This design was run with a modified .lib file in place of the original IHP SG13G2 PDK's. Gate delays, capacitances and power were changed (see the excerpt below), so these are not the results of the original IHP SG13G2. The PDK's .lef, .gds and wire RC files are unchanged.

**src/rtl/img2col_pkg.sv**
```systemverilog
// img2col_pkg: shared types and constants for the img2col mapping controller.
// Latency: n/a (declarations only).
// Backpressure: n/a (declarations only).
//
// Contents:
//   ST_IDLE/ST_BUFFER/ST_WORK : raw 2-bit state encodings
//   map_state_e               : controller state enum built on those encodings
//   STALL_CNT_W               : width of the optional stall counter
//                               (present only with IMG2COL_MAP_STALL_CNT_EN)
package img2col_pkg;

    // The encodings are fixed constants so that older code comparing
    // against raw state values keeps working.
    localparam logic [1:0] ST_IDLE   = 2'd0;
    localparam logic [1:0] ST_BUFFER = 2'd1;
    localparam logic [1:0] ST_WORK   = 2'd2;

    typedef enum logic [1:0] {
        IDLE   = ST_IDLE,
        BUFFER = ST_BUFFER,
        WORK   = ST_WORK
    } map_state_e;

    localparam int STALL_CNT_W = 32;

endpackage

```
**src/rtl/img2col_addr_cnt.sv**
```systemverilog
// img2col_addr_cnt: nested sub-address / PU-index wrap counter.
// Latency: counts are registered; the last_addr_o/wrap_o flags are combinational from them.
// Backpressure: adv_i low holds both counts; clr_i forces both to zero.
//
// Ports:
//   clk, rst      : clock, synchronous active-high reset
//   clr_i         : synchronous clear of both counts (wins over adv_i)
//   adv_i         : advance the sub-address by one this cycle
//   addr_o        : sub-address within the current PU, 0..KSIZE-1
//   pu_o          : PU index, 0..NUM_PU-1
//   last_addr_o   : addr_o is at KSIZE-1
//   wrap_o        : this advance leaves the last address of the last PU
module img2col_addr_cnt #(
    parameter  int NUM_PU = 28,
    parameter  int KSIZE  = 5,
    localparam int PU_W   = $clog2(NUM_PU),
    localparam int K_W    = $clog2(KSIZE)
) (
    input  logic            clk,
    input  logic            rst,
    input  logic            clr_i,
    input  logic            adv_i,
    output logic [K_W-1:0]  addr_o,
    output logic [PU_W-1:0] pu_o,
    output logic            last_addr_o,
    output logic            wrap_o
);

    localparam logic [K_W-1:0]  ADDR_LAST = K_W'(KSIZE - 1);
    localparam logic [PU_W-1:0] PU_LAST   = PU_W'(NUM_PU - 1);

    logic [K_W-1:0]  addr_q, addr_d;
    logic [PU_W-1:0] pu_q,   pu_d;
    logic            pu_last;

    assign pu_last     = (pu_q == PU_LAST);
    assign last_addr_o = (addr_q == ADDR_LAST);
    assign wrap_o      = adv_i && last_addr_o && pu_last;

    always_comb begin
        addr_d = addr_q;
        pu_d   = pu_q;
        if (clr_i) begin
            addr_d = '0;
            pu_d   = '0;
        end else if (adv_i) begin
            if (last_addr_o) begin
                // Leaving the last sub-address moves on to the next PU,
                // and the last PU rolls back to PU 0.
                addr_d = '0;
                pu_d   = pu_last ? '0 : pu_q + PU_W'(1);
            end else begin
                addr_d = addr_q + K_W'(1);
            end
        end
    end

    always_ff @(posedge clk) begin
        if (rst) begin
            addr_q <= '0;
            pu_q   <= '0;
        end else begin
            addr_q <= addr_d;
            pu_q   <= pu_d;
        end
    end

    assign addr_o = addr_q;
    assign pu_o   = pu_q;

endmodule

```
**src/rtl/img2col_map_ctrl_p.sv**
```systemverilog
// img2col_map_ctrl_p: parametrised img2col mapping controller (row buffering preload, then per-round PU sweeps).
// Latency: every output is registered, so an input is reflected on the outputs one cycle later.
// Backpressure: a low pu_done_i[pu_no] at the last sub-address stalls the sweep; start_i is ignored while busy.
//
// Optional feature macro: IMG2COL_MAP_STALL_CNT_EN adds stall_cnt_o. Without it
// that port and its counter are absent and everything else is unchanged.
//
// Ports:
//   clk, rst      : clock, synchronous active-high reset (overrides all inputs)
//   start_i       : one-cycle job request, sampled only in IDLE
//   cfg_rounds_i  : working rounds for the job, latched on an accepted start (0 runs as 1)
//   stop_i        : level; ends the job at the next round boundary
//   pu_done_i     : per-PU flag saying the PU can take its next row
//   pu1_addr_o    : sub-address within the current PU
//   pu_no_o       : current PU index
//   row_no_o      : buffering row index (preload phase only)
//   round_o       : current working round
//   act_o         : one-cycle pulse when a new round starts
//   map_finish_o  : one-cycle pulse when the job completes
//   busy_o        : high while buffering or working
//   stall_cnt_o   : (macro only) saturating count of stalled WORK cycles
module img2col_map_ctrl_p
    import img2col_pkg::*;
#(
    parameter  int NUM_PU = 28,
    parameter  int KSIZE  = 5,
    parameter  int RND_W  = 6,
    localparam int PU_W   = $clog2(NUM_PU),
    localparam int K_W    = $clog2(KSIZE)
) (
    input  logic                   clk,
    input  logic                   rst,
    input  logic                   start_i,
    input  logic [RND_W-1:0]       cfg_rounds_i,
    input  logic                   stop_i,
    input  logic [NUM_PU-1:0]      pu_done_i,
    output logic [K_W-1:0]         pu1_addr_o,
    output logic [PU_W-1:0]        pu_no_o,
    output logic [K_W-1:0]         row_no_o,
    output logic [RND_W-1:0]       round_o,
    output logic                   act_o,
    output logic                   map_finish_o,
    output logic                   busy_o
`ifdef IMG2COL_MAP_STALL_CNT_EN
    ,
    output logic [STALL_CNT_W-1:0] stall_cnt_o
`endif
);

    // The preload fills KSIZE-1 rows, so the last buffering row is KSIZE-2.
    localparam logic [K_W-1:0]   ROW_LAST = K_W'(KSIZE - 2);
    localparam logic [RND_W-1:0] RND_ONE  = RND_W'(1);

    map_state_e       state_q,  state_d;
    logic [RND_W-1:0] rounds_q, rounds_d;   // latched job length, never 0 while busy
    logic [K_W-1:0]   row_q,    row_d;
    logic [RND_W-1:0] round_q,  round_d;
    logic             act_q,    act_d;
    logic             fin_q,    fin_d;
    logic             busy_q,   busy_d;

    logic [K_W-1:0]   cnt_addr;
    logic [PU_W-1:0]  cnt_pu;
    logic             cnt_clr;
    logic             cnt_adv;
    logic             cnt_last_addr;
    logic             cnt_wrap;
    logic             cur_pu_done;
    logic             last_round;

    assign cur_pu_done = pu_done_i[cnt_pu];
    assign last_round  = (round_q == (rounds_q - RND_ONE));

    // IDLE keeps the counters parked at zero. BUFFER advances every cycle.
    // WORK moves freely below the last sub-address and only leaves the last
    // sub-address once the current PU reports done.
    assign cnt_clr = (state_q == IDLE);
    assign cnt_adv = (state_q == BUFFER) ||
                     ((state_q == WORK) && (!cnt_last_addr || cur_pu_done));

    img2col_addr_cnt #(
        .NUM_PU (NUM_PU),
        .KSIZE  (KSIZE)
    ) u_addr_cnt (
        .clk         (clk),
        .rst         (rst),
        .clr_i       (cnt_clr),
        .adv_i       (cnt_adv),
        .addr_o      (cnt_addr),
        .pu_o        (cnt_pu),
        .last_addr_o (cnt_last_addr),
        .wrap_o      (cnt_wrap)
    );

`ifdef IMG2COL_MAP_STALL_CNT_EN
    logic [STALL_CNT_W-1:0] stall_cnt_q, stall_cnt_d;
    logic                   stall_w;

    assign stall_w = (state_q == WORK) && cnt_last_addr && !cur_pu_done;

    always_comb begin
        stall_cnt_d = stall_cnt_q;
        if ((state_q == IDLE) && start_i) begin
            stall_cnt_d = '0;
        end else if (stall_w && (stall_cnt_q != '1)) begin
            stall_cnt_d = stall_cnt_q + STALL_CNT_W'(1);
        end
    end

    always_ff @(posedge clk) begin
        if (rst) begin
            stall_cnt_q <= '0;
        end else begin
            stall_cnt_q <= stall_cnt_d;
        end
    end

    assign stall_cnt_o = stall_cnt_q;
`endif

    always_comb begin
        state_d  = state_q;
        rounds_d = rounds_q;
        row_d    = row_q;
        round_d  = round_q;
        act_d    = 1'b0;
        fin_d    = 1'b0;
        busy_d   = busy_q;

        case (state_q)
            IDLE: begin
                // Clearing here (rather than at the finishing edge) lets the
                // final round number stay visible during the map_finish cycle.
                row_d   = '0;
                round_d = '0;
                busy_d  = 1'b0;
                if (start_i) begin
                    state_d  = BUFFER;
                    busy_d   = 1'b1;
                    rounds_d = (cfg_rounds_i == '0) ? RND_ONE : cfg_rounds_i;
                end
            end

            BUFFER: begin
                // One buffering row is a full sweep over all PUs. pu_done_i
                // and stop_i have no effect during the preload.
                if (cnt_wrap) begin
                    if (row_q == ROW_LAST) begin
                        row_d   = '0;
                        round_d = '0;
                        state_d = WORK;
                    end else begin
                        row_d = row_q + K_W'(1);
                    end
                end
            end

            WORK: begin
                // stop_i only counts at a round boundary. The counter wraps
                // back to PU 0 / address 0 by itself on the same edge.
                if (cnt_wrap) begin
                    if (last_round || stop_i) begin
                        state_d = IDLE;
                        fin_d   = 1'b1;
                        busy_d  = 1'b0;
                    end else begin
                        round_d = round_q + RND_ONE;
                        act_d   = 1'b1;
                    end
                end
            end

            default: begin
                state_d = IDLE;
                busy_d  = 1'b0;
            end
        endcase
    end

    always_ff @(posedge clk) begin
        if (rst) begin
            state_q  <= IDLE;
            rounds_q <= '0;
            row_q    <= '0;
            round_q  <= '0;
            act_q    <= 1'b0;
            fin_q    <= 1'b0;
            busy_q   <= 1'b0;
        end else begin
            state_q  <= state_d;
            rounds_q <= rounds_d;
            row_q    <= row_d;
            round_q  <= round_d;
            act_q    <= act_d;
            fin_q    <= fin_d;
            busy_q   <= busy_d;
        end
    end

    assign pu1_addr_o   = cnt_addr;
    assign pu_no_o      = cnt_pu;
    assign row_no_o     = row_q;
    assign round_o      = round_q;
    assign act_o        = act_q;
    assign map_finish_o = fin_q;
    assign busy_o       = busy_q;

endmodule

```
**config.mk**
```make
export PLATFORM = ihp-sg13g2
export DESIGN_NAME = img2col_map_ctrl_p
export DESIGN_NICKNAME = d
export VERILOG_FILES = /design/src/rtl/img2col_pkg.sv /design/src/rtl/img2col_addr_cnt.sv /design/src/rtl/img2col_map_ctrl_p.sv
export SDC_FILE = /design/constraint.sdc
export NUM_CORES = 1
export LEC_CHECK = 0
export ABC_AREA = 1
export BUFFER_PORTS_ARGS = -buffer_cell sg13g2_buf_2
export CORE_MARGIN = 20
export CORE_UTILIZATION = 50
export CTS_BUF_LIST = sg13g2_buf_8
export DETAILED_ROUTE_END_ITERATION = 10
export LIB_FILES = /design/modified/sg13g2_stdcell_typ_1p20V_25C.lib
export PLACE_DENSITY_LB_ADDON = 0.15
export SYNTH_ARGS = -nofsm -noshare
export SYNTH_HDL_FRONTEND = slang
export SYNTH_SLANG_ARGS = --single-unit
export TNS_END_PERCENT = 50
```
**constraint.sdc**
```tcl
create_clock -name clk -period 1.2 [get_ports clk]
set_clock_uncertainty 0.05 [all_clocks]
set_input_delay 0.12 -clock clk [delete_from_list [all_inputs] [get_ports clk]]
set_output_delay 0.12 -clock clk [all_outputs]
set_load 0.05 [all_outputs]
```
**ihp-sg13g2_excerpts/config.mk**
```make
# Some lines of ihp-sg13g2/config.mk
# A value set with ?= is a default, which the design's own settings replace.
export DONT_USE_CELLS += \
sg13g2_lgcp_1 \
sg13g2_sighold \
sg13g2_slgcp_1 \
sg13g2_dfrbp_2
export IO_PLACER_V ?= Metal2
export IO_PLACER_H ?= Metal3
export CORE_MARGIN ?= 17.5
export PLACE_DENSITY ?= 0.65
export MIN_ROUTING_LAYER    ?= Metal2
export MAX_ROUTING_LAYER    ?= Metal5
```
**ihp-sg13g2_excerpts/tech.lef**
```lef
# Some lines of ihp-sg13g2/lef/sg13g2_tech.lef
LAYER Metal2
  TYPE ROUTING ;
  DIRECTION VERTICAL ;
  PITCH 0.48 ;
  WIDTH 0.20 ;
END Metal2
LAYER Metal3
  TYPE ROUTING ;
  DIRECTION HORIZONTAL ;
  PITCH 0.42 ;
  WIDTH 0.20 ;
END Metal3
LAYER Metal4
  TYPE ROUTING ;
  DIRECTION VERTICAL ;
  PITCH 0.48 ;
  WIDTH 0.20 ;
END Metal4
LAYER Metal5
  TYPE ROUTING ;
  DIRECTION HORIZONTAL ;
  PITCH 0.42 ;
  WIDTH 0.20 ;
END Metal5
# Some lines of ihp-sg13g2/lef/sg13g2_stdcell.lef
SITE CoreSite
  CLASS CORE ;
  SIZE 0.48 BY 3.78 ;
END CoreSite
```
**ihp-sg13g2_excerpts/setRC.tcl**
```tcl
# Some lines of ihp-sg13g2/setRC.tcl
# Resistance in kohm and capacitance in pF, per um of wire. Final timing uses extracted values instead.
set_layer_rc -layer Metal2 -resistance 2.53519E-03 -capacitance 1.69121E-04
set_layer_rc -layer Metal3 -resistance 1.54329E-03 -capacitance 1.82832E-04
set_layer_rc -layer Metal4 -resistance 6.31424E-04 -capacitance 1.66454E-04
set_layer_rc -layer Metal5 -resistance 6.84051E-04 -capacitance 8.57431E-05
set_wire_rc -signal -resistance 2.07259E-03 -capacitance 1.73072E-04
set_wire_rc -clock -resistance 2.48603E-03 -capacitance 1.44812E-04
```
**ihp-sg13g2_excerpts/modified/cells.lib**
```liberty
/* modified .lib (not the original values) */
/* Excerpt of the modified library that the flow read. It holds, for a selection of cell families,
   the type with the most total area after synthesis of the first run. Some cells of the worst setup
   path after synthesis of the first run are included. Delay tables are given for some arcs of that
   path, cut to the rows and columns near its slews and loads. Further tables are examples, with
   their first few index points only. Other cells, attributes and tables are omitted. */
/* /design/modified/sg13g2_stdcell_typ_1p20V_25C.lib (modified) */
library (sg13g2_stdcell_typ_1p20V_25C) {
  delay_model : table_lookup;
  capacitive_load_unit (1,pf);
  leakage_power_unit : "1pW";
  time_unit : "1ns";
  voltage_unit : "1V";
  nom_voltage : 1.2;
  power_lut_template (POWER_7x7ds1) {
    variable_1 : input_transition_time;
    variable_2 : total_output_net_capacitance;
  }
  lu_table_template (TIMING_DELAY_7x7ds1) {
    variable_1 : input_net_transition;
    variable_2 : total_output_net_capacitance;
  }
  power_lut_template (passive_POWER_7x1ds1) {
    variable_1 : input_transition_time;
  }
  cell (sg13g2_a21oi_1) {
    area : 9.072;
    cell_leakage_power : 138.517;
    pin (Y) {
      direction : "output";
      function : "!((A1*A2)+B1)";
      timing () {
        related_pin : "A1";
        timing_sense : negative_unate;
        timing_type : combinational;
        cell_rise (TIMING_DELAY_7x7ds1) {
          index_1 ("0.0186, 0.0966, 0.174");
          index_2 ("0.001, 0.0234, 0.039");
          values ( \
            "0.0473793, 0.18049, 0.271423", \
            "0.0733743, 0.213274, 0.304635", \
            "0.087604, 0.240837, 0.333361" \
          );
        }
      }
    }
    pin (A1) {
      direction : "input";
      capacitance : 0.00210974;
    }
    pin (A2) {
      direction : "input";
      capacitance : 0.00213464;
    }
    pin (B1) {
      direction : "input";
      capacitance : 0.0020148;
    }
  }
  cell (sg13g2_and2_1) {
    area : 9.072;
    cell_leakage_power : 220.176;
    pin (X) {
      direction : "output";
      function : "(A*B)";
      timing () {
        related_pin : "A";
        timing_sense : positive_unate;
        timing_type : combinational;
        cell_rise (TIMING_DELAY_7x7ds1) {
          index_1 ("0.0186, 0.0966");
          index_2 ("0.001, 0.0234");
          values ( \
            "0.0417674, 0.0851017", \
            "0.0620469, 0.105994" \
          );
        }
      }
    }
    pin (A) {
      direction : "input";
      capacitance : 0.0021866;
    }
    pin (B) {
      direction : "input";
      capacitance : 0.00218106;
    }
  }
  cell (sg13g2_buf_8) {
    area : 23.5872;
    cell_leakage_power : 1039.04;
    pin (X) {
      direction : "output";
      function : "A";
      timing () {
        related_pin : "A";
        timing_sense : positive_unate;
        timing_type : combinational;
        cell_rise (TIMING_DELAY_7x7ds1) {
          index_1 ("0.0966, 0.174, 0.3294");
          index_2 ("0.001, 0.1872");
          values ( \
            "0.0665117, 0.119063", \
            "0.083976, 0.137922", \
            "0.109229, 0.166344" \
          );
        }
      }
    }
    pin (A) {
      direction : "input";
      capacitance : 0.00779486;
    }
  }
  cell (sg13g2_dfrbpq_1) {
    area : 48.9888;
    cell_leakage_power : 546.252;
    pin (Q) {
      direction : "output";
      function : "IQ";
      timing () {
        related_pin : "CLK";
        timing_sense : non_unate;
        timing_type : rising_edge;
        cell_rise (TIMING_DELAY_7x7ds1) {
          index_1 ("0.0186, 0.0966, 0.174");
          index_2 ("0.0648, 0.108, 0.18");
          values ( \
            "0.279496, 0.378716, 0.544033", \
            "0.310956, 0.410242, 0.575664", \
            "0.332143, 0.431397, 0.596754" \
          );
        }
      }
    }
    pin (CLK) {
      direction : "input";
      capacitance : 0.00221574;
      internal_power () {
        rise_power (passive_POWER_7x1ds1) {
          index_1 ("0.0186, 0.0966, 0.174");
          values ( \
            "0.0082851, 0.00799537, 0.00801517" \
          );
        }
      }
    }
    pin (D) {
      direction : "input";
      capacitance : 0.0011357;
    }
    pin (RESET_B) {
      direction : "input";
      capacitance : 0.00406933;
    }
    ff (IQ,IQN) {
      clear : "RESET_B'";
      clocked_on : "CLK";
      next_state : "D";
    }
  }
  cell (sg13g2_inv_1) {
    area : 5.4432;
    cell_leakage_power : 61.7431;
    pin (Y) {
      direction : "output";
      function : "!(A)";
      timing () {
        related_pin : "A";
        timing_sense : negative_unate;
        timing_type : combinational;
        cell_fall (TIMING_DELAY_7x7ds1) {
          index_1 ("0.0186, 0.0966");
          index_2 ("0.001, 0.0234, 0.039");
          values ( \
            "0.0127256, 0.0461748, 0.0682291", \
            "0.0253979, 0.075424, 0.0995085" \
          );
        }
      }
    }
    pin (A) {
      direction : "input";
      capacitance : 0.0026954;
    }
  }
  cell (sg13g2_nand2_1) {
    area : 7.2576;
    cell_leakage_power : 82.0581;
    pin (Y) {
      direction : "output";
      function : "!(A*B)";
    }
    pin (A) {
      direction : "input";
      capacitance : 0.00210673;
    }
    pin (B) {
      direction : "input";
      capacitance : 0.00217403;
    }
  }
  cell (sg13g2_nand2_2) {
    area : 10.8864;
    pin (Y) {
      direction : "output";
      function : "!(A*B)";
      timing () {
        related_pin : "A";
        timing_sense : negative_unate;
        timing_type : combinational;
        cell_fall (TIMING_DELAY_7x7ds1) {
          index_1 ("0.0186, 0.0966, 0.174");
          index_2 ("0.001, 0.0468");
          values ( \
            "0.0297021, 0.137481", \
            "0.0520707, 0.181777", \
            "0.0646916, 0.220252" \
          );
        }
      }
    }
    pin (A) {
      direction : "input";
      capacitance : 0.00408188;
    }
    pin (B) {
      direction : "input";
      capacitance : 0.00417058;
    }
  }
  cell (sg13g2_nor2_1) {
    area : 7.2576;
    cell_leakage_power : 64.6803;
    pin (Y) {
      direction : "output";
      function : "!(A+B)";
      timing () {
        related_pin : "B";
        timing_sense : negative_unate;
        timing_type : combinational;
        cell_rise (TIMING_DELAY_7x7ds1) {
          index_1 ("0.0186, 0.0966");
          index_2 ("0.001, 0.0234, 0.039");
          values ( \
            "0.0301271, 0.142701, 0.21928", \
            "0.0495706, 0.17271, 0.249374" \
          );
        }
      }
      internal_power () {
        related_pin : "B";
        rise_power (POWER_7x7ds1) {
          index_1 ("0.0186, 0.0966");
          index_2 ("0.001, 0.0234, 0.039");
          values ( \
            "0.00255497, 0.00303285, 0.00303571", \
            "0.00245955, 0.00274313, 0.00278376" \
          );
        }
      }
    }
    pin (A) {
      direction : "input";
      capacitance : 0.00228051;
    }
    pin (B) {
      direction : "input";
      capacitance : 0.00218929;
    }
  }
  cell (sg13g2_o21ai_1) {
    area : 9.072;
    cell_leakage_power : 135.505;
    pin (Y) {
      direction : "output";
      function : "!((A1+A2)*B1)";
      timing () {
        related_pin : "A2";
        timing_sense : negative_unate;
        timing_type : combinational;
        cell_rise (TIMING_DELAY_7x7ds1) {
          index_1 ("0.0186, 0.0966, 0.174, 0.3294");
          index_2 ("0.001, 0.0234");
          values ( \
            "0.0403538, 0.149291", \
            "0.0606492, 0.173874", \
            "0.074894, 0.197889", \
            "0.0954449, 0.242529" \
          );
        }
      }
      internal_power () {
        related_pin : "B1";
        rise_power (POWER_7x7ds1) {
          index_1 ("0.0186, 0.0966");
          index_2 ("0.001, 0.0234");
          values ( \
            "0.00184697, 0.00240706", \
            "0.00167971, 0.00214965" \
          );
        }
      }
    }
    pin (A1) {
      direction : "input";
      capacitance : 0.00269724;
    }
    pin (A2) {
      direction : "input";
      capacitance : 0.00267248;
    }
    pin (B1) {
      direction : "input";
      capacitance : 0.0025677;
    }
  }
  cell (sg13g2_tiehi) {
    area : 7.2576;
    cell_leakage_power : 95.8091;
    pin (L_HI) {
      direction : "output";
      function : "1";
    }
  }
  cell (sg13g2_xnor2_1) {
    area : 14.5152;
    cell_leakage_power : 311.627;
    pin (Y) {
      direction : "output";
      function : "!(A^B)";
      timing () {
        related_pin : "A";
        timing_sense : non_unate;
        timing_type : combinational;
        cell_rise (TIMING_DELAY_7x7ds1) {
          index_1 ("0.0186, 0.0966");
          index_2 ("0.001, 0.0234, 0.039");
          values ( \
            "0.0495005, 0.169638, 0.251476", \
            "0.0745634, 0.198911, 0.28108" \
          );
        }
      }
    }
    pin (A) {
      direction : "input";
      capacitance : 0.00545314;
    }
    pin (B) {
      direction : "input";
      capacitance : 0.00493566;
    }
  }
}
```
Results with the modified .lib:
# Use of the excerpt's cells after synthesis of the first run

Cells by type:

| library cell     | count | area (µm²) |
|---|---|---|
| dfrbpq_1         | 28    | 1371.7 |
| o21ai_1          | 48    | 435.5 |
| nor2_1           | 56    | 406.4 |
| inv_1            | 42    | 228.6 |
| a21oi_1          | 18    | 163.3 |
| xnor2_1          | 5     | 72.6 |
| nand2_1          | 7     | 50.8 |
| buf_8            | 1     | 23.6 |
| nand2_2          | 1     | 10.9 |
| and2_1           | 1     | 9.1 |
| tiehi            | 1     | 7.3 |
| other types (16) | 60    | 615.0 |
| total            | 268   | 3394.7 |

# Worst setup path after synthesis of the first run, arc by arc

OpenSTA, ideal clock, no wires.

Path type: register -> register
Clock arrival at the launching flip-flop: 0.0000 ns

Arc by arc:

| library cell | pins     | edge in and out | input transition (ns) | fanout | load capacitance (pF) | cell delay (ns) |
|---|---|---|---|---|---|---|
| dfrbpq_1     | CLK to Q | rise to rise    | 0.0000                | 3      | 0.0687                | 0.2809 |
| buf_8        | A to X   | rise to rise    | 0.2362                | 10     | 0.0281                | 0.1021 |
| nand2_2      | A to Y   | rise to fall    | 0.0265                | 10     | 0.0268                | 0.0941 |
| o21ai_1      | A2 to Y  | fall to rise    | 0.1205                | 1      | 0.0028                | 0.0742 |
| o21ai_1      | A1 to Y  | rise to fall    | 0.0548                | 1      | 0.0021                | 0.0440 |
| nor2_1       | B to Y   | fall to rise    | 0.0402                | 1      | 0.0027                | 0.0445 |
| inv_1        | A to Y   | rise to fall    | 0.0388                | 1      | 0.0025                | 0.0186 |
| o21ai_1      | A2 to Y  | fall to rise    | 0.0119                | 1      | 0.0043                | 0.0547 |
| nor2_2       | A to Y   | rise to fall    | 0.0547                | 1      | 0.0041                | 0.0341 |
| nor2b_2      | A to Y   | fall to rise    | 0.0210                | 1      | 0.0044                | 0.0352 |
| nor2b_2      | A to Y   | rise to fall    | 0.0333                | 5      | 0.0158                | 0.0370 |
| nor3_2       | C to Y   | fall to rise    | 0.0360                | 4      | 0.0122                | 0.0870 |
| nor2_1       | B to Y   | rise to fall    | 0.0964                | 2      | 0.0067                | 0.0531 |
| nor2b_2      | A to Y   | fall to rise    | 0.0361                | 2      | 0.0081                | 0.0483 |
| inv_2        | A to Y   | rise to fall    | 0.0459                | 8      | 0.0203                | 0.0322 |
| nor2_1       | A to Y   | fall to rise    | 0.0262                | 2      | 0.0051                | 0.0579 |
| nor2_1       | B to Y   | rise to fall    | 0.0531                | 1      | 0.0040                | 0.0339 |
| nor3_2       | C to Y   | fall to rise    | 0.0237                | 1      | 0.0011                | 0.0411 |

Data arrival time: 1.1732 ns
Data required time: 1.0489 ns
Path slack: -0.1243 ns

Results with the modified .lib:
==> flow_summary.html, run 1 <==
<table>
<tr><th>Metric</th><th>Value</th></tr>
<tr><th colspan="2">Finish</th></tr>
<tr><td>Leading cell type in the layout, fill and taps excluded</td><td>sg13g2_buf_2</td></tr>
<tr><td>Post-route cell area</td><td>4502 um2</td></tr>
<tr><td>Synthesis-to-layout area growth</td><td>32.60%</td></tr>
<tr><td>Filler cell count in the final layout</td><td>348</td></tr>
<tr><td>Commonest non-fill, non-tap cells in the layout</td><td>sg13g2_buf_2, sg13g2_nor2_1, sg13g2_o21ai_1</td></tr>
<tr><td>Share of cells above drive strength 1</td><td>24.35%</td></tr>
<tr><td>Final Net Count</td><td>423</td></tr>
<tr><td>Area of the multi-input gates</td><td>1785 um2</td></tr>
<tr><td>Sequential cell area</td><td>1375 um2</td></tr>
<tr><td>Count of inserted antenna diode cells</td><td>0</td></tr>
<tr><th colspan="2">Power and ir drop</th></tr>
<tr><td>Net Sw Frac</td><td>33.93%</td></tr>
<tr><td>Peak supply drop</td><td>7.523 mV</td></tr>
<tr><td>Part of the total power dissipated in the clock network</td><td>14.5%</td></tr>
<tr><td>Cell internal power dissipation</td><td>1.976 mW</td></tr>
<tr><td>Power Dens Cells</td><td>664.4 nW/um2</td></tr>
<tr><td>Leakage component of the power</td><td>216.5 nW</td></tr>
<tr><td>Sequential share of power</td><td>41.0%</td></tr>
<tr><td>Combinational share of power</td><td>44.5%</td></tr>
<tr><td>NetSw</td><td>1.015 mW</td></tr>
<tr><th colspan="2">Routing</th></tr>
<tr><td>Post-DR vias/cell</td><td>5.202</td></tr>
<tr><td>Final Routed Wirelength</td><td>7260 um</td></tr>
<tr><td>Number of antenna-violating nets in the routed design</td><td>0</td></tr>
<tr><td>Via Count</td><td>2008</td></tr>
<tr><td>Pre-Repair DR Iteration Count</td><td>4</td></tr>
<tr><td>Number of DRC violations after detailed routing</td><td>0</td></tr>
<tr><td>Initial DRC count</td><td>66</td></tr>
<tr><td>Post-detailed-route wirelength per cell</td><td>18.81 um</td></tr>
<tr><th colspan="2">Die</th></tr>
<tr><td>Count of boundary I/O pins</td><td>58</td></tr>
<tr><td>Number of placement rows</td><td>21</td></tr>
<tr><td>Chip width</td><td>122.4 um</td></tr>
<tr><td>Total Die Area</td><td>14980 um2</td></tr>
<tr><td>Placeable core region</td><td>6516 um2</td></tr>
<tr><td>Number of tapcells</td><td>0</td></tr>
<tr><td>Initial Utilization</td><td>52.10%</td></tr>
<tr><td>Die Span Y</td><td>122.4 um</td></tr>
<tr><th colspan="2">Critical path</th></tr>
<tr><td>Critical path endpoint category</td><td>register</td></tr>
<tr><td>Series of cell instances along the critical path</td><td>inv_4, nand2_2, buf_8, buf_1, nor2b_1, nor3_1, nor2_1, inv_1, o21ai_1, nor2_2, nor2b_2, nor2b_2, nor3_2, nor2b_2, nor2b_2, nor2_2, o21ai_1, nor2b_2</td></tr>
<tr><td>Data required time at the worst endpoint</td><td>1.15 ns</td></tr>
<tr><td>Number of cell instances on the worst register-to-register path</td><td>18</td></tr>
<tr><td>Endpoint arrival time on the critical path</td><td>1.21 ns</td></tr>
<tr><td>Slowest cell delay on critical path</td><td>0.17 ns</td></tr>
<tr><td>Top fanout value on the critical path</td><td>6</td></tr>
<tr><td>Critical path startpoint category</td><td>register</td></tr>
<tr><td>Critical path buffer and inverter count</td><td>4</td></tr>
<tr><td>Instance count on the critical path</td><td>18</td></tr>
<tr><td>Class of the most critical setup path</td><td>reg -&gt; reg</td></tr>
<tr><td>Slowest-stage cell, CP</td><td>sg13g2_dfrbpq_2</td></tr>
<tr><td>Dominant delay contributor by cell family on the critical path</td><td>simple AND/OR/NAND/NOR gates</td></tr>
<tr><td>CP most frequent cell</td><td>sg13g2_nor2b_2</td></tr>
<tr><th colspan="2">Timing</th></tr>
<tr><td>Number of hold violations in the final report</td><td>0</td></tr>
<tr><td>Slew Limit Headroom</td><td>93.50%</td></tr>
<tr><td>Worst Tran Pin Value</td><td>0.1630 ns</td></tr>
<tr><td>Ratio of final minimum period to clock period</td><td>104.8%</td></tr>
<tr><td>Final setup fails</td><td>14</td></tr>
<tr><td>Total negative slack</td><td>-0.4063 ns</td></tr>
<tr><td>Minimum setup slack in the final design</td><td>-0.05762 ns</td></tr>
<tr><td>Pins over their slew limit</td><td>0</td></tr>
<tr><td>RSZ-0062 raised after global routing</td><td>true</td></tr>
<tr><td>Final critical path time including I/O delays and setup</td><td>1.258 ns</td></tr>
<tr><td>Fmax</td><td>795.2 MHz</td></tr>
<tr><td>Pins over their fanout limit</td><td>0</td></tr>
<tr><th colspan="2">Clocking</th></tr>
<tr><td>H-tree lvl count</td><td>2</td></tr>
<tr><td>Clock net sink count</td><td>28</td></tr>
<tr><td>Number of hold buffers added after CTS</td><td>0</td></tr>
<tr><td>Root buf cell</td><td>sg13g2_buf_8</td></tr>
<tr><td>Clock Pin Slew Worst Setup and Hold Paths</td><td>0.02 ns</td></tr>
<tr><td>Clock latency on the worst-skew pair</td><td>0.10 ns</td></tr>
<tr><td>Buffer levels on the longest clock path</td><td>2</td></tr>
<tr><td>Clock tree from TritonCTS</td><td>built</td></tr>
<tr><td>TritonCTS Buffers</td><td>5</td></tr>
<tr><th colspan="2">Synth</th></tr>
<tr><td>Multiplexer share of the synthesized area</td><td>0%</td></tr>
<tr><td>Instance count of the mapped netlist</td><td>268</td></tr>
<tr><td>Synth Area per Inst</td><td>12.67 um2</td></tr>
<tr><td>Register area share after synthesis</td><td>40.41%</td></tr>
<tr><td>Share of synthesized cell area in and, or, nand and nor gates</td><td>30.25%</td></tr>
<tr><td>Share of the synthesized netlist area taken by xor and xnor gates</td><td>2.566%</td></tr>
<tr><td>Flop and latch count out of synthesis</td><td>28</td></tr>
<tr><td>Top FF cell, synth</td><td>sg13g2_dfrbpq_1</td></tr>
<tr><td>Post-synthesis instance area</td><td>3395 um2</td></tr>
<tr><td>Post-synthesis compound-gate area fraction</td><td>18.38%</td></tr>
<tr><td>Warnings, synthesis</td><td>1</td></tr>
<tr><td>Combinational family with the most area after synthesis</td><td>simple AND/OR/NAND/NOR gates</td></tr>
<tr><td>Yosys cell types</td><td>27</td></tr>
<tr><th colspan="2">Global routing</th></tr>
<tr><td>Initial antenna violation count</td><td>0</td></tr>
<tr><td>Largest net degree at the start of global routing</td><td>9</td></tr>
<tr><td>First-pass GRT wire length</td><td>11400 um</td></tr>
<tr><td>Via count of the first global-routing pass</td><td>2026</td></tr>
<tr><td>GRT Util Overall</td><td>6.470%</td></tr>
<tr><td>Remaining Overflow, GRT</td><td>0</td></tr>
<tr><th colspan="2">Min path</th></tr>
<tr><td>Path type of the worst min-delay path</td><td>in -&gt; reg</td></tr>
<tr><td>Cells on Worst Hold Path</td><td>3</td></tr>
<tr><th colspan="2">Place</th></tr>
<tr><td>Area after detailed placement</td><td>4255 um2</td></tr>
<tr><td>GPL Wtd Cong</td><td>0.5600</td></tr>
<tr><td>PortBufs</td><td>57</td></tr>
<tr><td>Hpwl dp</td><td>6020 um</td></tr>
<tr><th colspan="2">Outcome</th></tr>
<tr><td>Status</td><td>finished with violations</td></tr>
<tr><td>Violations in the final reports</td><td>setup timing</td></tr>
<tr><th colspan="2">Job</th></tr>
<tr><td>Max-cap viol count</td><td>0</td></tr>
</table>
[synth_stat cells (all sizes together), types with 2 or more instances]
library cell	n	area [um2]
inv	44	246.8
xnor2	5	72.58
a21oi	18	163.3
nor2b	25	248.6
dfrbpq	28	1372
o21ai	48	435.5
nor3	16	166.9
buf	2	30.84
nand3	3	27.22
nand2	8	61.69
nor2	59	439.1
nand2b	2	18.14
nor4	3	32.66
[registers in the layout, summed over array words and instances, names as in the netlist, 2 cells and up]
signal,cells
row_no_o,3
state_q,2
u_addr_cnt.addr_o,3
round_o,6
rounds_q,6
u_addr_cnt.pu_o,5
[worst min-delay path, stage by stage]
cell	delay (ns)
sg13g2_buf_2	0.04
sg13g2_inv_1	0.02
sg13g2_a21oi_1	0.04
[through the flow]
step,util (%),setup WS (ns),hold slack [ns],cells,power (mW)
4_1_cts,68.00,-0.005436,0.09458,385,2.976
3_3_place_gp,65.30,0.03051,0.1770,373,2.480
6_report,69.09,-0.05762,0.09973,386,2.991
2_1_floorplan,-,-0.03280,0.1156,295,2.160
5_1_grt,69.09,-0.1485,0.09737,386,3.185
3_5_place_dp,65.30,-0.01849,0.1802,373,2.511
[layer usage]
metal,global-route usage [%],vias up,share of wire [%],routed length (um)
Metal4,0,0,2.8,206
Metal1,-,1104,-,-
Metal2,16.83,868,55,3957
Metal5,0,-,0,0
Metal3,9.935,36,43,3096
[power groups by stage]
| stage | Combinational (mW) | Sequential [mW] | Clock, mW |
|---|---|---|---|
| after floorplan | 0.766 | 1.39 | 0 |
| after global placement | 1.25 | 1.23 | 0 |
| after detailed placement | 1.28 | 1.23 | 0 |
| after CTS | 1.29 | 1.23 | 0.453 |
| after global routing | 1.46 | 1.25 | 0.480 |
| final | 1.33 | 1.23 | 0.435 |
[path summary, 6_finish.rpt]
check / startpoint / end / slack [ns]
worst max-delay path: u_addr_cnt.pu_o[0]$_SDFFE_PP0P_ / round_o[5]$_SDFFE_PP0P_ / -0.06
worst min-delay path: cfg_rounds_i[3] / rounds_q[3]$_SDFFE_PP0P_ / 0.1
worst max register to register: u_addr_cnt.pu_o[0]$_SDFFE_PP0P_ / round_o[5]$_SDFFE_PP0P_ / -0.06
worst min register to register: row_no_o[2]$_SDFFE_PP0P_ / row_no_o[2]$_SDFFE_PP0P_ / 0.19
[kinds of logic after synthesis]
family / Yosys count
compound gates: 68
xor+xnor: 6
buf+inv: 46
flops: 28
other cells: 1
simple gates: 119
[area by class of cell]
| class | count | share of cell area (%) |
|---|---|---|
| sequential | 28 | 30.55 |
| timing repair buffer | 85 | 16.81 |
| multi-input combinational | 193 | 39.66 |
| tie | 28 | 4.514 |
| clock buffer | 5 | 2.620 |
| clock inverter | 3 | 0.3628 |
| inverter | 44 | 5.482 |
[timing repair]
action / CTS / global route
resized for setup: 2 / 12
pin swaps: 0 / 4
setup buffers: 4 / 1
setup endpoints to repair: 10 / 21
(Power assumes the default switching activity.)
==> run 2, diff against run 1 <==
--- a/config.mk
+++ b/config.mk
@@ -7,8 +7,10 @@
 export LEC_CHECK = 0
 export ABC_AREA = 1
 export BUFFER_PORTS_ARGS = -buffer_cell sg13g2_buf_2
+export CELL_PAD_IN_SITES_DETAIL_PLACEMENT = 1
+export CELL_PAD_IN_SITES_GLOBAL_PLACEMENT = 1
 export CORE_MARGIN = 20
-export CORE_UTILIZATION = 50
+export CORE_UTILIZATION = 37
 export CTS_BUF_LIST = sg13g2_buf_8
 export DETAILED_ROUTE_END_ITERATION = 10
 export LIB_FILES = /design/modified/sg13g2_stdcell_typ_1p20V_25C.lib
Results with the modified .lib:
==> run 2 against run 1 <==
  * The run still ends with setup timing unresolved
  * Fmax fell by 1.6%
  * Clock power rose by 4%
  * Final cell count rose by 3.4%
  * First-iteration DRC count rose by 1.5%
  * Sequential power barely moved
  * Critical path depth did not move
  * Count of clock-buffer cells in the layout did not move
  * Power rose by 4.2%
  * Die area rose by 23%
  * Largest cell class unchanged
  * Largest power group unchanged
  * Highest routed layer unchanged
==> flow_summary.html, run 2 (synthesis results as in run 1) <==
<table>
<tr><th>Metric</th><th>Value</th></tr>
<tr><th colspan="2">Power and ir drop</th></tr>
<tr><td>Combinational share of power</td><td>46.0%</td></tr>
<tr><td>Power Dens Cells</td><td>663.4 nW/um2</td></tr>
<tr><td>Peak supply drop</td><td>7.345 mV</td></tr>
<tr><td>Net Sw Frac</td><td>35.52%</td></tr>
<tr><td>Sequential share of power</td><td>39.5%</td></tr>
<tr><td>Leakage component of the power</td><td>344.2 nW</td></tr>
<tr><td>Part of the total power dissipated in the clock network</td><td>14.5%</td></tr>
<tr><td>Total power after layout</td><td>3.118 mW</td></tr>
<tr><td>NetSw</td><td>1.107 mW</td></tr>
<tr><td>Cell internal power dissipation</td><td>2.010 mW</td></tr>
<tr><th colspan="2">Timing</th></tr>
<tr><td>Final setup fails</td><td>15</td></tr>
<tr><td>Fmax</td><td>782.1 MHz</td></tr>
<tr><td>Pins over their slew limit</td><td>0</td></tr>
<tr><td>Worst Tran Pin Value</td><td>0.1676 ns</td></tr>
<tr><td>Minimum setup slack in the final design</td><td>-0.07857 ns</td></tr>
<tr><td>Slew Limit Headroom</td><td>93.31%</td></tr>
<tr><td>Final critical path time including I/O delays and setup</td><td>1.279 ns</td></tr>
<tr><td>Pins over their fanout limit</td><td>0</td></tr>
<tr><td>Ratio of final minimum period to clock period</td><td>106.5%</td></tr>
<tr><td>Number of hold violations in the final report</td><td>0</td></tr>
<tr><td>Total negative slack</td><td>-0.4785 ns</td></tr>
<tr><td>RSZ-0062 raised after global routing</td><td>true</td></tr>
<tr><th colspan="2">Job</th></tr>
<tr><td>Max-cap viol count</td><td>0</td></tr>
<tr><th colspan="2">Clocking</th></tr>
<tr><td>Clock Pin Slew Worst Setup and Hold Paths</td><td>0.02 ns</td></tr>
<tr><td>Number of hold buffers added after CTS</td><td>0</td></tr>
<tr><td>H-tree lvl count</td><td>2</td></tr>
<tr><td>Buffer levels on the longest clock path</td><td>2</td></tr>
<tr><td>Clock net sink count</td><td>28</td></tr>
<tr><td>Clock tree from TritonCTS</td><td>built</td></tr>
<tr><td>Clock latency on the worst-skew pair</td><td>0.10 ns</td></tr>
<tr><td>Root buf cell</td><td>sg13g2_buf_8</td></tr>
<tr><td>TritonCTS Buffers</td><td>5</td></tr>
<tr><th colspan="2">Min path</th></tr>
<tr><td>Path type of the worst min-delay path</td><td>in -&gt; reg</td></tr>
<tr><td>Cells on Worst Hold Path</td><td>3</td></tr>
<tr><td>Terminating pin of the worst hold path</td><td>rounds_q[5]$_SDFFE_PP0P_</td></tr>
<tr><td>Worst Hold Launch</td><td>cfg_rounds_i[5]</td></tr>
<tr><th colspan="2">Global routing</th></tr>
<tr><td>Largest net degree at the start of global routing</td><td>9</td></tr>
<tr><td>Initial antenna violation count</td><td>0</td></tr>
<tr><td>Remaining Overflow, GRT</td><td>0</td></tr>
<tr><td>Via count of the first global-routing pass</td><td>2151</td></tr>
<tr><td>GRT Util Overall</td><td>6.310%</td></tr>
<tr><td>First-pass GRT wire length</td><td>13130 um</td></tr>
<tr><th colspan="2">Place</th></tr>
<tr><td>Hpwl dp</td><td>7001 um</td></tr>
<tr><td>Area after detailed placement</td><td>4338 um2</td></tr>
<tr><td>GPL Wtd Cong</td><td>0.5040</td></tr>
<tr><td>Setup slack at placement</td><td>-0.06164 ns</td></tr>
<tr><td>PortBufs</td><td>57</td></tr>
<tr><th colspan="2">Critical path</th></tr>
<tr><td>R2R setup slack</td><td>-0.08 ns</td></tr>
<tr><td>Endpoint arrival time on the critical path</td><td>1.22 ns</td></tr>
<tr><td>Critical path endpoint category</td><td>register</td></tr>
<tr><td>Top fanout value on the critical path</td><td>6</td></tr>
<tr><td>Data required time at the worst endpoint</td><td>1.15 ns</td></tr>
<tr><td>Endpoint of the worst-slack reg-to-reg timing path</td><td>state_q[1]$_SDFFE_PP0P_</td></tr>
<tr><td>Series of cell instances along the critical path</td><td>inv_4, nand2_2, buf_8, nor2b_1, nor3_1, nor2_1, nor2_1, o21ai_1, nor2_2, nor2b_2, nor2b_2, nor3_2, buf_1, buf_1, o21ai_1, buf_1, nor3_2, nor3_2</td></tr>
<tr><td>Critical path startpoint category</td><td>register</td></tr>
<tr><td>Slowest-stage cell, CP</td><td>sg13g2_dfrbpq_2</td></tr>
<tr><td>Number of cell instances on the worst register-to-register path</td><td>18</td></tr>
<tr><td>Slowest cell delay on critical path</td><td>0.18 ns</td></tr>
<tr><td>Class of the most critical setup path</td><td>reg -&gt; reg</td></tr>
<tr><td>Launch instance of the worst register-to-register path</td><td>u_addr_cnt.pu_o[0]$_SDFFE_PP0P_</td></tr>
<tr><th colspan="2">Finish</th></tr>
<tr><td>Count of inserted antenna diode cells</td><td>0</td></tr>
<tr><td>Synthesis-to-layout area growth</td><td>38.43%</td></tr>
<tr><td>Final Net Count</td><td>436</td></tr>
<tr><td>Filler cell count in the final layout</td><td>664</td></tr>
<tr><td>Commonest non-fill, non-tap cells in the layout</td><td>sg13g2_buf_2, sg13g2_o21ai_1, sg13g2_nor2_1</td></tr>
<tr><td>Share of cells above drive strength 1</td><td>28.32%</td></tr>
<tr><td>Post-route cell area</td><td>4699 um2</td></tr>
<tr><td>Leading cell type in the layout, fill and taps excluded</td><td>sg13g2_buf_2</td></tr>
<tr><th colspan="2">Die</th></tr>
<tr><td>Number of tapcells</td><td>0</td></tr>
<tr><td>Initial Utilization</td><td>39.18%</td></tr>
<tr><td>Placeable core region</td><td>8666 um2</td></tr>
<tr><td>Count of boundary I/O pins</td><td>58</td></tr>
<tr><td>Total Die Area</td><td>18440 um2</td></tr>
<tr><td>Die Span Y</td><td>135.8 um</td></tr>
<tr><td>Number of placement rows</td><td>24</td></tr>
<tr><td>Chip width</td><td>135.8 um</td></tr>
<tr><th colspan="2">Routing</th></tr>
<tr><td>Number of DRC violations after detailed routing</td><td>0</td></tr>
<tr><td>Total length of routed Metal3 wires</td><td>3644 um</td></tr>
<tr><td>Via Count</td><td>2053</td></tr>
<tr><td>Final Routed Wirelength</td><td>8827 um</td></tr>
<tr><td>Metal4 Routed Length</td><td>30 um</td></tr>
<tr><td>Initial DRC count</td><td>67</td></tr>
<tr><td>Number of antenna-violating nets in the routed design</td><td>0</td></tr>
<tr><td>Highest Signal Layer</td><td>Metal4</td></tr>
<tr><td>Post-detailed-route wirelength per cell</td><td>22.12 um</td></tr>
<tr><td>Post-DR vias/cell</td><td>5.145</td></tr>
<tr><td>Metal2 layer wirelength in the final routing</td><td>5152 um</td></tr>
<tr><td>Pre-Repair DR Iteration Count</td><td>4</td></tr>
<tr><th colspan="2">Outcome</th></tr>
<tr><td>Violations in the final reports</td><td>setup timing</td></tr>
<tr><td>Status</td><td>finished with violations</td></tr>
</table>
[run 2: cell types whose count changed in the layout (fill, tap and decap cells not counted), sizes merged]
| cell | before | now |
|---|---|---|
| buf | 90 | 103 |
[run 2: worst max-delay path: cells and delay by family (launching register included)]
| kind | cells | cell delay [ns] |
|---|---|---|
| AOI/OAI and AO/OA | 2 | 0.16 |
| buffers and inverters | 5 | 0.25 |
| DFF | 1 | 0.18 |
| and+or+nand+nor | 11 | 0.56 |
[run 2: how the worst max path moves through the flow]
stage | from | cells past startpoint | slack, ns | end
global route | u_addr_cnt.pu_o[0]$_SDFFE_PP0P_ | 18 | -0.17 | state_q[0]$_SDFFE_PP0P_
CTS | u_addr_cnt.pu_o[0]$_SDFFE_PP0P_ | 18 | -0.06 | round_o[4]$_SDFFE_PP0P_
global placement | u_addr_cnt.pu_o[0]$_SDFFE_PP0P_ | 16 | -0.01 | u_addr_cnt.pu_o[2]$_SDFFE_PP0P_
finish | u_addr_cnt.pu_o[0]$_SDFFE_PP0P_ | 18 | -0.08 | state_q[1]$_SDFFE_PP0P_
floorplan | u_addr_cnt.pu_o[0]$_SDFFE_PP0P_ | 17 | -0.03 | state_q[1]$_SDFFE_PP0P_
detailed placement | u_addr_cnt.pu_o[0]$_SDFFE_PP0P_ | 17 | -0.06 | state_q[1]$_SDFFE_PP0P_
[run 2: cell type report]
| type | count | area, um2 | share of cell area (%) |
|---|---|---|---|
| clock inverters | 3 | 16.33 | 0.3475 |
| repair buffers | 98 | 890.9 | 18.96 |
| clock buffers | 5 | 117.9 | 2.510 |
| tie cells | 28 | 203.2 | 4.324 |
| inverters | 44 | 250.4 | 5.328 |
| multi-input cells | 193 | 1845 | 39.27 |
| flip-flops and latches | 28 | 1375 | 29.27 |
[run 2: per-stage QoR]
step	hold WS [ns]	std cells	utilization, %
floorplan	0.1156	295	-
global placement	0.1826	380	50.06
detailed placement	0.1852	380	50.06
CTS	0.09298	394	52.78
global route	0.1040	399	54.23
finish	0.09757	399	54.23
[run 2: power groups by stage]
stage          combinational [mW]  sequential (mW)  clock [mW]
2_1_floorplan               0.766             1.39           0
3_3_place_gp                 1.28             1.23           0
3_5_place_dp                 1.31             1.24           0
4_1_cts                      1.34             1.23       0.468
5_1_grt                      1.58             1.26       0.491
6_report                     1.43             1.23       0.453
[run 2: per-layer routing]
metal | track usage (%) | vias up
Metal1 | - | 1128
Metal4 | 0 | 0
Metal5 | 0 | -
Metal3 | 9.485 | 10
Metal2 | 16.64 | 915
[run 2: timing repair]
action,4_1_cts,5_1_grt
gates resized for setup,11,20
setup endpoints to repair,13,22
setup buffers,6,5
pin swaps,13,9
==> run 3, diff against run 2 <==
--- a/config.mk
+++ b/config.mk
@@ -18,4 +18,3 @@
 export SYNTH_ARGS = -nofsm -noshare
 export SYNTH_HDL_FRONTEND = slang
 export SYNTH_SLANG_ARGS = --single-unit
-export TNS_END_PERCENT = 50
Results with the modified .lib:
==> run 3 against run 2 <==
  * Sequential share of layout area decreased by 0.12 points
  * Hold slack is essentially flat
  * Flip-flop and latch count stayed put
  * Fmax up 0.67%
  * Final cell count unchanged
  * Clock power about the same
  * Sequential power about the same
  * Global-route usage did not move
  * Via count increased by 0.34%
  * Count of clock-buffer cells in the layout did not move
  * The flow still finishes with violations (setup timing)
  * Register-to-register slack barely moved
==> flow_summary.html, run 3 (synthesis results as in run 1) <==
<table>
<tr><th>Metric</th><th>Value</th></tr>
<tr><th colspan="2">Outcome</th></tr>
<tr><td>Status</td><td>finished with violations</td></tr>
<tr><td>Violations in the final reports</td><td>setup timing</td></tr>
<tr><th colspan="2">Clocking</th></tr>
<tr><td>H-tree lvl count</td><td>2</td></tr>
<tr><td>TritonCTS Buffers</td><td>5</td></tr>
<tr><td>Root buf cell</td><td>sg13g2_buf_8</td></tr>
<tr><td>Number of hold buffers added after CTS</td><td>0</td></tr>
<tr><td>Clock net sink count</td><td>28</td></tr>
<tr><td>Clock Pin Slew Worst Setup and Hold Paths</td><td>0.02 ns</td></tr>
<tr><td>Clock tree from TritonCTS</td><td>built</td></tr>
<tr><td>Buffer levels on the longest clock path</td><td>2</td></tr>
<tr><td>Clock latency on the worst-skew pair</td><td>0.10 ns</td></tr>
<tr><th colspan="2">Die</th></tr>
<tr><td>Total Die Area</td><td>18440 um2</td></tr>
<tr><td>Number of placement rows</td><td>24</td></tr>
<tr><td>Number of tapcells</td><td>0</td></tr>
<tr><td>Chip width</td><td>135.8 um</td></tr>
<tr><td>Die Span Y</td><td>135.8 um</td></tr>
<tr><td>Placeable core region</td><td>8666 um2</td></tr>
<tr><td>Count of boundary I/O pins</td><td>58</td></tr>
<tr><td>Initial Utilization</td><td>39.18%</td></tr>
<tr><th colspan="2">Finish</th></tr>
<tr><td>Leading cell type in the layout, fill and taps excluded</td><td>sg13g2_buf_2</td></tr>
<tr><td>Synthesis-to-layout area growth</td><td>39.02%</td></tr>
<tr><td>Count of inserted antenna diode cells</td><td>0</td></tr>
<tr><td>Commonest non-fill, non-tap cells in the layout</td><td>sg13g2_buf_2, sg13g2_o21ai_1, sg13g2_nor2_1</td></tr>
<tr><td>Final Net Count</td><td>436</td></tr>
<tr><td>Final non-filler cell total</td><td>399</td></tr>
<tr><td>Share of cells above drive strength 1</td><td>29.57%</td></tr>
<tr><td>Post-Route Utilization</td><td>54.46%</td></tr>
<tr><th colspan="2">Critical path</th></tr>
<tr><td>Number of cell instances on the worst register-to-register path</td><td>18</td></tr>
<tr><td>Slowest-stage cell, CP</td><td>sg13g2_dfrbpq_2</td></tr>
<tr><td>Data required time at the worst endpoint</td><td>1.15 ns</td></tr>
<tr><td>Series of cell instances along the critical path</td><td>inv_4, nand2_2, buf_8, nor2b_1, nor3_1, nor2_1, nor2_1, o21ai_1, nor2_2, nor2b_2, nor2b_2, nor3_2, buf_1, buf_1, o21ai_1, buf_1, nor3_2, nor3_2</td></tr>
<tr><td>Class of the most critical setup path</td><td>reg -&gt; reg</td></tr>
<tr><td>Critical path startpoint category</td><td>register</td></tr>
<tr><td>Endpoint arrival time on the critical path</td><td>1.22 ns</td></tr>
<tr><td>Critical path endpoint category</td><td>register</td></tr>
<tr><td>R2R setup slack</td><td>-0.07 ns</td></tr>
<tr><td>Top fanout value on the critical path</td><td>6</td></tr>
<tr><td>Slowest cell delay on critical path</td><td>0.18 ns</td></tr>
<tr><th colspan="2">Timing</th></tr>
<tr><td>Final setup fails</td><td>14</td></tr>
<tr><td>Number of hold violations in the final report</td><td>0</td></tr>
<tr><td>Total negative slack</td><td>-0.5237 ns</td></tr>
<tr><td>Minimum setup slack in the final design</td><td>-0.07012 ns</td></tr>
<tr><td>Pins over their slew limit</td><td>0</td></tr>
<tr><td>Slew Limit Headroom</td><td>93.47%</td></tr>
<tr><td>Pins over their fanout limit</td><td>0</td></tr>
<tr><td>RSZ-0062 raised after global routing</td><td>true</td></tr>
<tr><td>Ratio of final minimum period to clock period</td><td>105.8%</td></tr>
<tr><td>Final critical path time including I/O delays and setup</td><td>1.270 ns</td></tr>
<tr><td>Worst Tran Pin Value</td><td>0.1636 ns</td></tr>
<tr><td>Fmax</td><td>787.3 MHz</td></tr>
<tr><th colspan="2">Power and ir drop</th></tr>
<tr><td>Power Dens Cells</td><td>660.9 nW/um2</td></tr>
<tr><td>Leakage component of the power</td><td>342.0 nW</td></tr>
<tr><td>Peak supply drop</td><td>6.024 mV</td></tr>
<tr><td>Total power after layout</td><td>3.119 mW</td></tr>
<tr><th colspan="2">Global routing</th></tr>
<tr><td>Remaining Overflow, GRT</td><td>0</td></tr>
<tr><td>GRT Util Overall</td><td>6.310%</td></tr>
<tr><td>Initial antenna violation count</td><td>0</td></tr>
<tr><td>Largest net degree at the start of global routing</td><td>9</td></tr>
<tr><td>First-pass GRT wire length</td><td>13130 um</td></tr>
<tr><td>Via count of the first global-routing pass</td><td>2150</td></tr>
<tr><th colspan="2">Min path</th></tr>
<tr><td>Cells on Worst Hold Path</td><td>3</td></tr>
<tr><td>Path type of the worst min-delay path</td><td>in -&gt; reg</td></tr>
<tr><th colspan="2">Routing</th></tr>
<tr><td>Pre-Repair DR Iteration Count</td><td>4</td></tr>
<tr><td>Initial DRC count</td><td>62</td></tr>
<tr><td>Post-DR vias/cell</td><td>5.163</td></tr>
<tr><td>Final Routed Wirelength</td><td>8848 um</td></tr>
<tr><td>Post-detailed-route wirelength per cell</td><td>22.18 um</td></tr>
<tr><td>Number of DRC violations after detailed routing</td><td>0</td></tr>
<tr><td>Number of antenna-violating nets in the routed design</td><td>0</td></tr>
<tr><td>Via Count</td><td>2060</td></tr>
<tr><th colspan="2">Place</th></tr>
<tr><td>PortBufs</td><td>57</td></tr>
<tr><td>Post-placement cell count</td><td>380</td></tr>
<tr><td>Setup slack at placement</td><td>-0.06164 ns</td></tr>
<tr><td>GPL Wtd Cong</td><td>0.5040</td></tr>
<tr><td>Hpwl dp</td><td>7001 um</td></tr>
<tr><th colspan="2">Job</th></tr>
<tr><td>Max-cap viol count</td><td>0</td></tr>
</table>
run 3: timing repair:
action	4_1_cts	5_1_grt
pin swaps	16	13
gates resized for setup	11	25
setup buffers	6	6
endpoints found under the setup margin	13	22
run 3: layout make-up:
class	count	area (um2)
fillers	663	3946
multi-input cells	193	1860
flip-flops and latches	28	1375
repair buffers	98	894.5
inverters	44	252.2
tie cells	28	203.2
clock buffers	5	117.9
clock inverters	3	16.33
run 3: where the power goes:
group | internal (mW) | switching [mW]
sequential | 1.14 | 0.0937
clock | 0.240 | 0.210
combinational | 0.628 | 0.807
total | 2.01 | 1.11
run 3: worst paths after layout:
| kind | startpoint | end |
|---|---|---|
| min reg2reg | u_addr_cnt.addr_o[1]$_SDFFE_PP0P_ | u_addr_cnt.addr_o[1]$_SDFFE_PP0P_ |
| min | cfg_rounds_i[5] | rounds_q[5]$_SDFFE_PP0P_ |
| max reg2reg | u_addr_cnt.pu_o[0]$_SDFFE_PP0P_ | state_q[1]$_SDFFE_PP0P_ |
| max | u_addr_cnt.pu_o[0]$_SDFFE_PP0P_ | state_q[1]$_SDFFE_PP0P_ |
run 3: stage by stage:
step	hold WS (ns)	instance area [um2]
2_1_floorplan	0.1156	3594
3_3_place_gp	0.1826	4338
3_5_place_dp	0.1852	4338
4_1_cts	0.09298	4574
5_1_grt	0.1040	4719
6_report	0.09771	4719
run 3: layer usage:
metal	wire (um)	track usage (%)	vias up
Metal4	101	0	0
Metal5	0	0	-
Metal2	5104	16.64	915
Metal3	3642	9.485	18
Metal1	-	-	1127
run 3: critical path, delay by kind of cell, from the launching register on:
kind | cells | cell delay (ns)
compound gates | 2 | 0.16
buf+inv | 5 | 0.24
flops | 1 | 0.18
simple gates | 11 | 0.55
